**config.mk**
```make
export PLATFORM = asap7
export DESIGN_NAME = dmem_arbiter
export DESIGN_NICKNAME = d
export VERILOG_FILES = /design/src/rtl/dmem_arbiter.sv
export SDC_FILE = /design/constraint.sdc
export NUM_CORES = 1
export LEC_CHECK = 0
export BUFFER_PORTS_ARGS = -buffer_cell BUFx2_ASAP7_75t_R
export CAP_MARGIN = 20
export CORE_MARGIN = 1
export CORE_UTILIZATION = 33
export CORNER = BC
export CTS_BUF_LIST = BUFx4_ASAP7_75t_R BUFx8_ASAP7_75t_R BUFx16f_ASAP7_75t_R
export CTS_CLUSTER_DIAMETER = 10
export DETAILED_ROUTE_END_ITERATION = 10
export HOLD_SLACK_MARGIN = 10.0
export PLACE_DENSITY_LB_ADDON = 0.2
export SYNTH_ARGS = -nofsm -noshare
export SYNTH_HDL_FRONTEND = slang
export SYNTH_SLANG_ARGS = --single-unit
```
**constraint.sdc**
```tcl
# times in ps, capacitances in fF
create_clock -name clk -period 280 [get_ports clk]
set_clock_uncertainty 15 [all_clocks]
set_input_delay 0 -clock clk [delete_from_list [all_inputs] [get_ports clk]]
set_output_delay 0 -clock clk [all_outputs]
set_load 5 [all_outputs]
```
**src/rtl/dmem_arbiter.sv**
```systemverilog
// dmem_arbiter: two-port arbiter in front of a single-port data memory.
// Port 0 (load/store unit) has fixed priority. A starvation counter forces
// port 1 through after MAX_WAIT refused cycles. Port 1 may lock the memory
// for bursts. Responses come back one cycle after the grant, to the granted port.
//
// Handshake: a port holds pX_req (and its address/data/mask) until pX_gnt is
// high in the same cycle. That cycle is the accepted access. Exactly one cycle
// later pX_rvalid is high for one cycle with pX_rdata. For a write, this
// response is the acknowledge and carries the pre-write word.
module dmem_arbiter #(
  parameter int MAX_WAIT = 4
) (
  input  logic        clk,
  input  logic        reset,
  input  logic        p0_req,
  input  logic [31:0] p0_addr,
  input  logic [31:0] p0_wdata,
  input  logic [3:0]  p0_wmask,
  output logic        p0_gnt,
  output logic        p0_rvalid,
  output logic [31:0] p0_rdata,
  input  logic        p1_req,
  input  logic [31:0] p1_addr,
  input  logic [31:0] p1_wdata,
  input  logic [3:0]  p1_wmask,
  input  logic        p1_lock,
  output logic        p1_gnt,
  output logic        p1_rvalid,
  output logic [31:0] p1_rdata,
  output logic [31:0] mem_addr,
  output logic [31:0] mem_wdata,
  output logic [3:0]  mem_wmask,
  input  logic [31:0] mem_data,
  output logic        dbg_state,
  output logic [7:0]  dbg_wait_cnt
);

  typedef enum logic {
    ARB   = 1'b0,
    LOCK1 = 1'b1
  } state_t;

  localparam logic [7:0] MAX_W = MAX_WAIT[7:0];

  state_t      state_q, state_d;
  logic [7:0]  wait_cnt_q, wait_cnt_d;
  logic        pend_q, pend_d;
  logic        owner_q, owner_d;
  logic        hold_lock;
  logic        force_p1;

  // Grant decision: a live lock keeps port 1; otherwise port 0 wins unless port 1 is starved.
  always_comb begin
    hold_lock = (state_q == LOCK1) && p1_req && p1_lock;
    force_p1  = p1_req && (wait_cnt_q == MAX_W);
    p1_gnt    = p1_req && (hold_lock || force_p1 || !p0_req);
    p0_gnt    = p0_req && !p1_gnt;
  end

  // Memory request mux; with no grant the address idles on port 0 and no byte is written.
  always_comb begin
    mem_addr  = p0_addr;
    mem_wdata = p0_wdata;
    mem_wmask = 4'b0000;
    if (p1_gnt) begin
      mem_addr  = p1_addr;
      mem_wdata = p1_wdata;
      mem_wmask = p1_wmask;
    end else if (p0_gnt) begin
      mem_wmask = p0_wmask;
    end
  end

  // Next-state: lock state, starvation counter and response tracking.
  always_comb begin
    state_d    = ARB;
    wait_cnt_d = wait_cnt_q;
    pend_d     = p0_gnt || p1_gnt;
    owner_d    = p1_gnt;
    if (p1_gnt && p1_lock) begin
      state_d = LOCK1;
    end
    if (!p1_req || p1_gnt) begin
      wait_cnt_d = 8'd0;
    end else if (wait_cnt_q < MAX_W) begin
      wait_cnt_d = wait_cnt_q + 8'd1;
    end
  end

  // State register; reset drops any lock and any response still in flight.
  always_ff @(posedge clk or posedge reset) begin
    if (reset) begin
      state_q    <= ARB;
      wait_cnt_q <= 8'd0;
      pend_q     <= 1'b0;
      owner_q    <= 1'b0;
    end else begin
      state_q    <= state_d;
      wait_cnt_q <= wait_cnt_d;
      pend_q     <= pend_d;
      owner_q    <= owner_d;
    end
  end

  // Responses: both ports see the memory word, only the owner gets rvalid.
  always_comb begin
    p0_rvalid    = pend_q && !owner_q;
    p1_rvalid    = pend_q && owner_q;
    p0_rdata     = mem_data;
    p1_rdata     = mem_data;
    dbg_state    = state_q;
    dbg_wait_cnt = wait_cnt_q;
  end

endmodule

```
* After elaboration in Yosys (flattened, before gate mapping)
Cells that the tools add are included.
** Word-level totals
- Register bits after elaboration :: 11
- Bits of input ports :: 173
- Output and inout bits :: 145
- Logic and storage cells :: 31
** Cells by class
- $add $sub $neg :: 1
- Order comparisons :: 1
- Equality and inequality tests :: 1
- Mux-type cells :: 7
- Reduce and logical (&&, ||, !) cells :: 17
** Operators with widths (number)
- $mux 32 :: 2
- $mux 8 :: 2
- $add 8x1->8 const B :: 1
- $eq 8x3->1 const B :: 1
- $logic_and 1x1->1 :: 8
- $lt 8x3->1 const B :: 1
- $mux 4 :: 2
- $logic_not 1->1 :: 4
- $logic_or 1x1->1 :: 4
- $reduce_bool 2->1 :: 1
- $mux 1 :: 1

* Logic depth before layout (Yosys ltp)
Gate-level depths: netlist (run 1).
- Depth after elaboration :: 9
- Gate-level depth with buffers :: 6
- Depth with buffers taken out :: 5

* Least setup slack after synthesis (run 1)
No wires, ideal clock.
- Path type :: reg-to-reg
- Start point :: reg wait_cnt_q[6] (netlist: dbg_wait_cnt[6])
- End point :: reg state_q (netlist: dbg_state)
- Library setup time :: 14.6 ps
- Data arrival time :: 183.7 ps
- Data required time :: 250.4 ps
- Setup slack :: 66.7 ps
- Stages on the path, launching flop included :: 7
- Buffers on the path :: 1
- Clock period less this slack :: 213.3 ps
- Path through :: DFFASRHQNx1 -> AND5x1 -> AND4x2 -> OAI21x1 -> BUFx4f -> INVx3 -> AND2x2
** On the way
- Longest elaborated chain between the ends :: 7
** RTL lines
- from (decl) :: RTL line 46 : logic [7:0] wait_cnt_q, wait_cnt_d;
- from (signal assigned) :: RTL line 99 : wait_cnt_q <= wait_cnt_d;
- $eq 8x3->1 :: RTL line 55 : force_p1 = p1_req && (wait_cnt_q == MAX_W);
- $logic_and 1x1->1 :: RTL line 55
- $logic_or 1x1->1 (2 in a row) :: RTL line 56 : p1_gnt = p1_req && (hold_lock || force_p1 || !p0_req);
- $logic_and 1x1->1 :: RTL line 56
- named net p1_gnt :: RTL line 27 : output logic p1_gnt,
- $logic_and 1x1->1 :: RTL line 80 : if (p1_gnt && p1_lock) begin
- $mux 1 :: RTL line 80
- named net state_d :: RTL line 45 : state_t state_q, state_d;
- to (signal assigned) :: RTL line 98 : state_q <= state_d;
- to (decl) :: RTL line 45
The timed path passes the listed nets, and every way through them passes these cells.
A chain may end at the register's enable or synchronous reset.

* Final worst setup path (run 1)
- Start point :: reg wait_cnt_q[3] (netlist: dbg_wait_cnt[3])
- End point :: out mem_addr[6]
** On the way
- Longest elaborated chain between the ends :: 6
** RTL lines
- $eq 8x3->1 :: RTL line 55
- $logic_and 1x1->1 :: RTL line 55
- $logic_or 1x1->1 (2 in a row) :: RTL line 56
- $logic_and 1x1->1 :: RTL line 56
- $mux 32 :: RTL line 65 : if (p1_gnt) begin
- to (decl) :: RTL line 30 : output logic [31:0] mem_addr,
No other way between the ends.

==> results.md, run 1 <==
- ANT cells: 0
- Top-Level Pins: 318
- CP startpoint kind: register
- Peak Freq: roughly 3700 MHz
- Via/cell ratio: 6.491
- First-pass GRT wire length: 1.699 mm
- CP top delay family: simple AND/OR/NAND/NOR gates
- Flops & latches, synth: 11
- Max-cap viol count: 0
- GR Util M2: 18.50%
- Vias in the first global route: 3,713
- Antenna Nets Post-Route: 0
- M4 WL post-DR: approximately 240 um
- CP bufs+invs: 2
- Detailed Routing Iterations Pass 1: 4
- Synth Flop Type: DFFASRHQNx1
- WL/cell: around 2.0 um
- FP Rows: 34
- Critical path startpoint: dbg_wait_cnt[3]
- Run status: complete, no violations
- 1st-iter DRT viols: 115
- Ys async rst share: 100.0%
- Synth area leader: OA211x2
- CTS tree: built
- Total power: between 0.0003 and 0.0004 W
- Post_cts resized: 0
- Port bufs: 221
- CTS sink count: 11
- Slew HR: 69.50%
- Setup WS pre-CTS: 46.86 ps
- Cell Chain, Critical Path: AND5x1 -> AND4x2 -> BUFx3 -> OA211x2 -> AO21x1 -> BUFx2
- Period utilization: between 90% and 100%
- Setup WS post-layout: 6.603 ps
- Pleak: 26.60 nW
- H-tree levels: 1
- Mapped Area: 28.45 um^2
- Worst skew pair latency: 35 ps
- DRC violations left: 0
- Sequential area share after synthesis: 14.66%
- Synth area leaders: OA211x2 28%, BUFx2 22%, AO21x1 21%, DFFASRHQNx1 15%, AND2x2 2.2%
- Top cell type's share of synthesized area: 27.88%
- Total GRT Usage: 10.15%
- Crit Path Class: reg2out
- Busiest layer in global routing: M3
- CP endpoint: mem_addr[6]
- Flop-to-flop setup slack: 42 ps
- Worst hold path type: in2async
- M3 Wirelength: ~460 um
- Vias: ~3,700
- Hold_ws: 17.26 ps
- Master of the slowest instance on the critical path: DFFASRHQNx1
- R2R cell count: 7
- Slowest Stage Delay on Critical Path: 48 ps
- Hold Buf Count CTS: 78
- Post-synth top cells: 84 x BUFx2, 69 x AO21x1, 68 x OA211x2, 13 x INVx1, 11 x DFFASRHQNx1
- Post-layout min period: roughly 270 ps
- Post-synthesis cell type count: 22
- Num CTS Buffers: 3
- Final Max Slew Viols: 0
- Die Ht: 11.28 um
- Worst r2r src: dbg_wait_cnt[3]
- Core area: 84.77 um^2
- Clk buf depth: 2
- Final Hold Vio Count: 0
- Fin util: about 55%
- Layout area overhead: 63.61%
- Critical R2R Capture: dbg_state
- Initial Util: 33.56%
- Actual slew at the worst max-slew pin: 97.60 ps
- Share of layout cells above drive strength 1: 76.57%
- Unrepaired setup endpoints after global routing: false
- Average cell area after synthesis: between 0.1 and 0.15 um^2
- Routed WL: between 1 and 1.5 mm
- Post-CTS setup buffers: 0
- Clk pin slew, worst setup/hold paths: 11 ps
- Final nets: 682
- Die ar.: 127.3 um^2
- Remaining Overflow, GRT: 0
- CP Data Arrival Time: 258 ps
- Crit path required time: 265 ps
- Placer congestion estimate: 0.5783
- Critical path peak fanout: 37
- Chip width: 11.28 um
- Number of setup violations in the final report: 0
- Largest net degree at the start of global routing: 44
- Max IR drop VDD: 1.954 mV
- Critical Path End Type: output pin
- Root Driver: BUFx4
- PD cells: 7989 nW/um^2
- Yosys warning count: 1
- Most frequent cell after synthesis: BUFx2
- Critical path depth: 6
- GR Layer Usage M4: roughly 8.0%
- Global-route track usage on M3: 18.73%
- Fin Setup TNS: 0 ps
- WL M2: roughly 320 um
- DP Wirelength: 835.7 um
- Synth Instances: ~280
-- kinds of logic (layout without fill, tap and decap cells) --
kind of cell / Yosys count / after routing / synth area share [%]
DFF: 11 / 11 / 14.66
AOI/OAI and AO/OA: 140 / 140 / 50.33
xor gates and xnor gates: 1 / 1 / 0.5638
and+or+nand+nor: 21 / 21 / 6.920
other: 1 / 11 / 0.1538
buffers and inverters: 108 / 324 / 27.37
-- per-layer routing --
metal	part of all wire, %	vias up
M1	-	1393
M2	28	1751
M3	40	414
M4	21	181
M5	11	0
M6	0	0
M7	0	-
-- power breakdown --
group,internal (W),switching [W],leakage [nW]
combinational,0.000125,0.000154,25.1
clock,0.0000339,0.0000194,0.304
sequential,0.0000376,0.000000927,1.15
-- layout make-up --
cell class,count,area (um^2)
repair buffers,306,22.41
fillers,482,38.23
multi-input cells,162,16.45
tie cells,11,0.4811
well taps,68,1.983
inverters,14,0.6415
clock buffers,4,0.4082
flip-flops and latches,11,4.170
-- layout by cell type, fill, tap and decap left out --
master,count
AND2x2,7
AND3x1,1
AND4x2,1
AND5x1,1
AO21x1,69
AOI21x1,2
BUFx2,299
BUFx3,7
BUFx4,4
DFFASRHQNx1,11
INVx1,13
INVx3,1
NAND2x1,1
NOR2x1,7
NOR3x1,1
OA211x2,68
OAI21x1,1
OR2x2,1
OR3x1,1
TIEHIx1,11
XNOR2x2,1
-- flip-flops by register name (all words and copies together) (netlist names) --
register and cells:
pend_q 1, dbg_state 1, owner_q 1, dbg_wait_cnt 8
-- how the worst min path moves through the flow --
stage,to,slack [ps],cells after the start
2_1_floorplan,dbg_state,-15,1
3_3_place_gp,p0_rdata[10],-15,0
3_5_place_dp,p0_rdata[10],-15,0
4_1_cts,pend_q,12,3
5_1_grt,pend_q,19,3
6_report,owner_q,17,7
-- stage by stage --
step / instance area [um^2] / instances
3_5_place_dp: 40.44 / 494
4_1_cts: 46.54 / 576
5_1_grt: 46.54 / 576
3_3_place_gp: 40.44 / 494
2_1_floorplan: 28.88 / 292
6_report: 46.54 / 576
-- tightest hold or removal path: stages --
cell and delay [ps]:
BUFx2 11, BUFx2 12, BUFx2 12, BUFx2 12, BUFx2 12, INVx1 5, BUFx2 24
No activity file was read; power rests on OpenSTA's default activity.
==> inputs of run 2 (changes only) <==
--- a/config.mk
+++ b/config.mk
@@ -5,16 +5,17 @@
 export SDC_FILE = /design/constraint.sdc
 export NUM_CORES = 1
 export LEC_CHECK = 0
+export ABC_AREA = 1
 export BUFFER_PORTS_ARGS = -buffer_cell BUFx2_ASAP7_75t_R
 export CAP_MARGIN = 20
 export CORE_MARGIN = 1
-export CORE_UTILIZATION = 33
+export CORE_UTILIZATION = 40
 export CORNER = BC
 export CTS_BUF_LIST = BUFx4_ASAP7_75t_R BUFx8_ASAP7_75t_R BUFx16f_ASAP7_75t_R
 export CTS_CLUSTER_DIAMETER = 10
 export DETAILED_ROUTE_END_ITERATION = 10
 export HOLD_SLACK_MARGIN = 10.0
-export PLACE_DENSITY_LB_ADDON = 0.2
+export PLACE_DENSITY_LB_ADDON = 0.25
 export SYNTH_ARGS = -nofsm -noshare
 export SYNTH_HDL_FRONTEND = slang
 export SYNTH_SLANG_ARGS = --single-unit
==> results.md, run 2 <==
- Crit Path Class: reg2out (unchanged)
- Fin Setup TNS: 0 ps (unchanged)
- Antenna Nets Post-Route: 0 (unchanged)
- Most common library cell in the layout ignoring fill and taps: BUFx2 (unchanged)
- Worst r2r src: dbg_wait_cnt[6] (was dbg_wait_cnt[3])
- Placed instance area: 54.66 um^2 (was 40.44 um^2)
- Core area: 105.8 um^2 (was 84.77 um^2)
- Detailed Routing Iterations Pass 1: 3 (was 4)
- Run status: complete, no violations (unchanged)
- Max IR drop VDD: 2.926 mV (was 1.954 mV)
- Sequential area share after synthesis: 9.718% (was 14.66%)
- Final Hold Vio Count: 0 (unchanged)
- Filler cells: 545 (was 482)
- Post-synthesis cell type count: 22 (unchanged)
- Ys async rst share: 100.0% (unchanged)
- R2R cell count: 8 (was 7)
- Most frequent cell after synthesis: NAND2x2 (was BUFx2)
- Critical path peak fanout: 23 (was 37)
- CTS tree: built (unchanged)
- Worst hold path type: in2reg (was in2async)
- Slew HR: 74.44% (was 69.50%)
- Flop-to-flop setup slack: 72 ps (was 42 ps)
- Critical Path End Type: output pin (unchanged)
- Chip width: 12.36 um (was 11.28 um)
- DP Wirelength: 932.7 um (was 835.7 um)
- Critical R2R Capture: dbg_state (unchanged)
- Pleak: 42.52 nW (was 26.60 nW)
- Peak Freq: 3648 MHz (was 3658 MHz)
- Die Ht: 12.36 um (was 11.28 um)
- Number of setup violations in the final report: 0 (unchanged)
- Unrepaired setup endpoints after global routing: true (was false)
- Synth area leaders: NAND2x2 48%, NAND2x1 13%, BUFx2 11%, DFFASRHQNx1 9.7%, BUFx12f 6.7% (was OA211x2 28%, BUFx2 22%, AO21x1 21%, DFFASRHQNx1 15%, AND2x2 2.2%)
- Vias in the first global route: 3,937 (was 3,713)
- Flops & latches, synth: 11 (unchanged)
- CP Data Arrival Time: 259 ps (was 258 ps)
- Total GRT Usage: 9.104% (was 10.15%)
- 1st-iter DRT viols: 14 (was 115)
- CP startpoint kind: register (unchanged)
- DRC violations left: 0 (unchanged)
- Share of layout cells above drive strength 1: 78.06% (was 76.57%)
- First-pass GRT wire length: 1.821 mm (was 1.699 mm)
- Clk pin slew, worst setup/hold paths: 12 ps (was 11 ps)
- Post-route cell area: 61.29 um^2 (was 46.54 um^2)
- Initial Util: 40.55% (was 33.56%)
- Root Driver: BUFx4 (unchanged)
- Final Max Slew Viols: 0 (unchanged)
- Hold_ws: 11.93 ps (was 17.26 ps)
- Post-layout min period: 274.1 ps (was 273.4 ps)
- H-tree levels: 1 (unchanged)
- Clk buf depth: 2 (unchanged)
- Crit path required time: 265 ps (about the same)
- WL/cell: 1.752 um (was 2.003 um)
- Synth Flop Type: DFFASRHQNx1 (unchanged)
- WHS Endpoint: dbg_state
- Num CTS Buffers: 3 (unchanged)
- Routed WL: 1.179 mm (was 1.154 mm)
- Yosys warning count: 1 (unchanged)
- Post-synth top cells: 141 x NAND2x2, 65 x BUFx2, 62 x NAND2x1, 19 x INVx1, 12 x NOR2x1 (was 84 x BUFx2, 69 x AO21x1, 68 x OA211x2, 13 x INVx1, 11 x DFFASRHQNx1)
- Layout area overhead: 42.85% (was 63.61%)
- Final nets: 771 (was 682)
- Synth Instances: 349 (was 282)
- Top cell type's share of synthesized area: 47.91% (was 27.88%)
- Hold depth: 7
- Period utilization: 97.90% (was 97.64%)
- Top-Level Pins: 318 (unchanged)
- Vias: 3,656 (was 3,739)
- Worst skew pair latency: 36 ps (was 35 ps)
- Synth area leader: NAND2x2 (was OA211x2)
- Average cell area after synthesis: 0.1229 um^2 (was 0.1009 um^2)
- Most frequent cells in the layout: 302 x BUFx2, 141 x NAND2x2, 62 x NAND2x1 (was 299 x BUFx2, 69 x AO21x1, 68 x OA211x2)
- Via/cell ratio: 5.432 (was 6.491)
- Actual slew at the worst max-slew pin: 81.79 ps (was 97.60 ps)
- ANT cells: 0 (unchanged)
- Min-Delay Startpoint: p1_lock
- PD cells: 7325 nW/um^2 (was 7989 nW/um^2)
- Largest register FFs: 8 (unchanged)
- Placer congestion estimate: 0.5513 (was 0.5783)
- CTS sink count: 11 (unchanged)
- Port bufs: 221 (unchanged)
- Fin util: 57.92% (was 54.90%)
- Largest net degree at the start of global routing: 24 (was 44)
- FP Rows: 38 (was 34)
- Remaining Overflow, GRT: 0 (unchanged)
- Die ar.: 152.7 um^2 (was 127.3 um^2)
- Mapped Area: 42.91 um^2 (was 28.45 um^2)
- Max-cap viol count: 0 (unchanged)
## run 2: cells by family after synthesis
| group | after synthesis | share of synthesized area, % |
|---|---|---|
| buffers and inverters | 100 | 20.76 |
| AND/OR/NAND/NOR | 226 | 66.43 |
| other | 1 | 0.1019 |
| flip-flops | 11 | 9.718 |
| XOR/XNOR | 1 | 0.3738 |
| AO/OA/AOI/OAI | 10 | 2.616 |
## run 2: layer usage
layer | GRT usage [%] | vias up | wire [um]
M1 | - | 1448 | -
M5 | 4.625 | 0 | 131
M4 | 5.265 | 203 | 196
M6 | 0 | 0 | 0
M3 | 17.15 | 334 | 501
M7 | 0 | - | 0
M2 | 17.92 | 1671 | 349
## run 2: timing repair
action / 4_1_cts / 5_1_grt
hold endpoints to repair: 85 / 0
endpoints found under the setup margin: 0 / 47
setup buffers: 0 / 3
resized for setup: 0 / 3
hold buffers: 81 / 0
## run 2: worst max path at each step
stage / from / to / slack [ps] / cells past startpoint
after floorplan: dbg_wait_cnt[3] / mem_addr[13] / 73 / 9
after global placement: dbg_wait_cnt[7] / mem_addr[31] / 46 / 8
after detailed placement: dbg_wait_cnt[7] / mem_addr[31] / 43 / 8
after CTS: dbg_wait_cnt[7] / mem_addr[31] / 4 / 8
after global routing: dbg_wait_cnt[7] / mem_addr[31] / -3 / 8
final: dbg_wait_cnt[7] / mem_addr[31] / 6 / 8
## run 2: per-stage QoR
step	worst slack (ps)	total power, W	std cells
finish	5.874	0.0004490	673
global route	-2.749	0.0004634	673
CTS	3.668	0.0004486	670
detailed placement	43.19	0.0003369	585
global placement	45.66	0.0003346	585
floorplan	73.14	0.0002942	359
## run 2: report_power, final
| part | internal (W) | switching, W | leakage (nW) |
|---|---|---|---|
| clock | 0.0000339 | 0.0000203 | 0.304 |
| combinational | 0.000137 | 0.000219 | 41.1 |
| sequential | 0.0000376 | 0.00000127 | 1.15 |
| total | 0.000208 | 0.000241 | 42.5 |
## run 2: worst max-delay path, stage by stage, from the launching register on
cell	delay [ps]
DFFASRHQNx1	52
NAND2x1	17
NOR2x1	18
AOI21x1	23
NOR2x2	17
BUFx6f	28
NAND2x1	20
NAND2x1	7
BUFx2	20
## run 2: layout make-up
cell class	count	area (um^2)	area share (%)
Multi-Input combinational cell	237	29.79	48.60
Timing Repair Buffer	313	23.27	37.96
Sequential cell	11	4.170	6.803
Tap cell	76	2.216	3.616
Inverter	21	0.9623	1.570
Tie cell	11	0.4811	0.7850
Clock buffer	4	0.4082	0.6660
==> inputs of run 3 (changes only) <==
--- a/config.mk
+++ b/config.mk
@@ -5,17 +5,17 @@
 export SDC_FILE = /design/constraint.sdc
 export NUM_CORES = 1
 export LEC_CHECK = 0
-export ABC_AREA = 1
 export BUFFER_PORTS_ARGS = -buffer_cell BUFx2_ASAP7_75t_R
 export CAP_MARGIN = 20
 export CORE_MARGIN = 1
-export CORE_UTILIZATION = 40
+export CORE_UTILIZATION = 33
 export CORNER = BC
 export CTS_BUF_LIST = BUFx4_ASAP7_75t_R BUFx8_ASAP7_75t_R BUFx16f_ASAP7_75t_R
 export CTS_CLUSTER_DIAMETER = 10
 export DETAILED_ROUTE_END_ITERATION = 10
 export HOLD_SLACK_MARGIN = 10.0
 export PLACE_DENSITY_LB_ADDON = 0.25
+export SKIP_LAST_GASP = 1
 export SYNTH_ARGS = -nofsm -noshare
 export SYNTH_HDL_FRONTEND = slang
 export SYNTH_SLANG_ARGS = --single-unit
==> results.md, run 3 (synthesized netlist as in run 1, its figures left out) <==
- Run status: complete, but fails checks (was complete, no violations)
- Failing checks: setup timing
- 1st-iter DRT viols: 103 (was 14)
- Max IR drop VDD: 2.109 mV (was 2.926 mV)
- Peak Freq: 3394 MHz (was 3648 MHz)
- Post-CTS setup buffers: 0 (unchanged)
- Register area: 4.170 um^2 (unchanged)
- Core area: 84.77 um^2 (was 105.8 um^2)
- Die ar.: 127.3 um^2 (was 152.7 um^2)
- Multi-input logic area: 16.50 um^2 (was 29.79 um^2)
- Flop-to-flop setup slack: 18 ps (was 72 ps)
- Chip width: 11.28 um (was 12.36 um)
- FP Rows: 34 (was 38)
- Initial Util: 33.56% (was 40.55%)
- H-tree levels: 1 (unchanged)
- Vias in the first global route: 3,736 (was 3,937)
- Via/cell ratio: 6.528 (was 5.432)
- Slew HR: 61.12% (was 74.44%)
- Worst hold path type: in2async (was in2reg)
- Total GRT Usage: 10.47% (was 9.104%)
- Remaining Overflow, GRT: 0 (unchanged)
- Crit Path Class: reg2out (unchanged)
- CP bufs+invs: 2 (unchanged)
- CTS sink count: 11 (unchanged)
- Period utilization: 105.2% (was 97.90%)
- Unrepaired setup endpoints after global routing: false (was true)
- M3 Wirelength: 468 um (was 501 um)
- Top-Level Pins: 318 (unchanged)
- Fin cells: 574 (was 673)
- Routed WL: 1.173 mm (was 1.179 mm)
- Largest net degree at the start of global routing: 70 (was 24)
- Critical path peak fanout: 69 (was 23)
- Antenna Nets Post-Route: 0 (unchanged)
- CTS tree: built (unchanged)
- Vias: 3,747 (was 3,656)
- WL/cell: 2.044 um (was 1.752 um)
- Post-route cell area: 46.55 um^2 (was 61.29 um^2)
- Worst skew pair latency: 36 ps (about the same)
- Layout area overhead: 63.66% (was 42.85%)
- Port bufs: 221 (unchanged)
- Master of the slowest instance on the critical path: DFFASRHQNx1 (unchanged)
- Share of layout cells above drive strength 1: 76.48% (was 78.06%)
- First-pass GRT wire length: 1.719 mm (was 1.821 mm)
- Placer congestion estimate: 0.5969 (was 0.5513)
- Total power: 0.0003676 W (was 0.0004490 W)
- CP Data Arrival Time: 280 ps (was 259 ps)
- Largest register FFs: 8 (unchanged)
- Hold_ws: 14.51 ps (was 11.93 ps)
- Detailed Routing Iterations Pass 1: 3 (unchanged)
- CP top delay family: simple AND/OR/NAND/NOR gates (unchanged)
- Placed Cells incl. Taps: 492 (was 585)
- Die Ht: 11.28 um (was 12.36 um)
- Cell Chain, Critical Path: AND5x1 -> AND4x2 -> BUFx6f -> OA211x2 -> AO21x1 -> BUFx2 (was NAND2x1 -> NOR2x1 -> AOI21x1 -> NOR2x2 -> BUFx6f -> NAND2x1 -> NAND2x1 -> BUFx2)
- ANT cells: 0 (unchanged)
- Final Hold Vio Count: 0 (unchanged)
- Final Max Slew Viols: 0 (unchanged)
- Critical Path End Type: output pin (unchanged)
- Crit path required time: 265 ps (about the same)
- Filler cells: 498 (was 545)
- PD cells: 7896 nW/um^2 (was 7325 nW/um^2)
- Most frequent cells in the layout: 299 x BUFx2, 69 x AO21x1, 68 x OA211x2 (was 302 x BUFx2, 141 x NAND2x2, 62 x NAND2x1)
- Clk pin slew, worst setup/hold paths: 12 ps (about the same)
- Placed instance area: 40.39 um^2 (was 54.66 um^2)
- Clk buf depth: 2 (unchanged)
- Actual slew at the worst max-slew pin: 124.4 ps (was 81.79 ps)
- Pleak: 26.74 nW (was 42.52 nW)
- Post-layout min period: 294.6 ps (was 274.1 ps)
- DRC violations left: 0 (unchanged)
- Setup WS post-layout: -14.62 ps (was 5.874 ps)
- Slowest Stage Delay on Critical Path: 48 ps (was 52 ps)
- WL M2: 330 um (was 349 um)
- CP startpoint kind: register (unchanged)
- Most common library cell in the layout ignoring fill and taps: BUFx2 (unchanged)
- Max-cap viol count: 0 (unchanged)
- Final nets: 680 (was 771)
- Number of setup violations in the final report: 38 (was 0)
- Root Driver: BUFx4 (unchanged)
- Num CTS Buffers: 3 (unchanged)
- Fin Setup TNS: -356.7 ps (was 0 ps)
- DP Wirelength: 835.2 um (was 932.7 um)
- M4 WL post-DR: 251 um (was 196 um)
run 3: timing repair:
item,in CTS,in global routing
hold buffers,78,0
resized for setup,0,5
endpoints found under the hold margin,77,0
endpoints found under the setup margin,0,30
run 3: power breakdown:
part	total, W	internal [W]	switching [W]
Clock	0.0000477	0.0000267	0.0000211
Combinational	0.000281	0.000126	0.000155
Sequential	0.0000385	0.0000376	0.000000870
run 3: worst min-delay path: stages:
cell and delay [ps]:
BUFx2 11, BUFx2 12, BUFx2 12, BUFx2 12
BUFx2 12, INVx1 5, BUFx2 24
run 3: final cells by class:
class / count / area share [%]
clock buffers: 3 / 0.6577
multi-input cells: 162 / 35.45
flip-flops and latches: 11 / 8.957
well taps: 68 / 4.259
repair buffers: 304 / 48.14
inverters: 14 / 1.378
tie cells: 11 / 1.034
clock inverters: 1 / 0.1253
run 3: layer usage:
metal | vias to the layer above | global-route usage, % | share of wire (%)
M7 | - | 0 | 0
M6 | 0 | 0 | 0
M5 | 0 | 5.496 | 10
M4 | 168 | 8.524 | 21
M3 | 447 | 19.08 | 40
M2 | 1743 | 18.86 | 28
M1 | 1389 | - | -
run 3: metrics by stage:
step	util, %	worst slack, ps
2_1_floorplan	-	66.67
3_3_place_gp	47.64	51.71
3_5_place_dp	47.64	47.27
4_1_cts	54.78	7.185
5_1_grt	54.92	0.8634
6_report	54.92	-14.62
run 3: path summary, 6_finish.rpt:
path / startpoint / to / cells past startpoint
max reg2reg: dbg_wait_cnt[5] / dbg_wait_cnt[1] / 5
min: reset / dbg_state / 7
min reg2reg: dbg_wait_cnt[7] / dbg_wait_cnt[7] / 1
min in group clk: p0_req / pend_q / 6
max in group asynchronous: reset / dbg_wait_cnt[2] / 7
max: dbg_wait_cnt[3] / mem_wdata[6] / 6
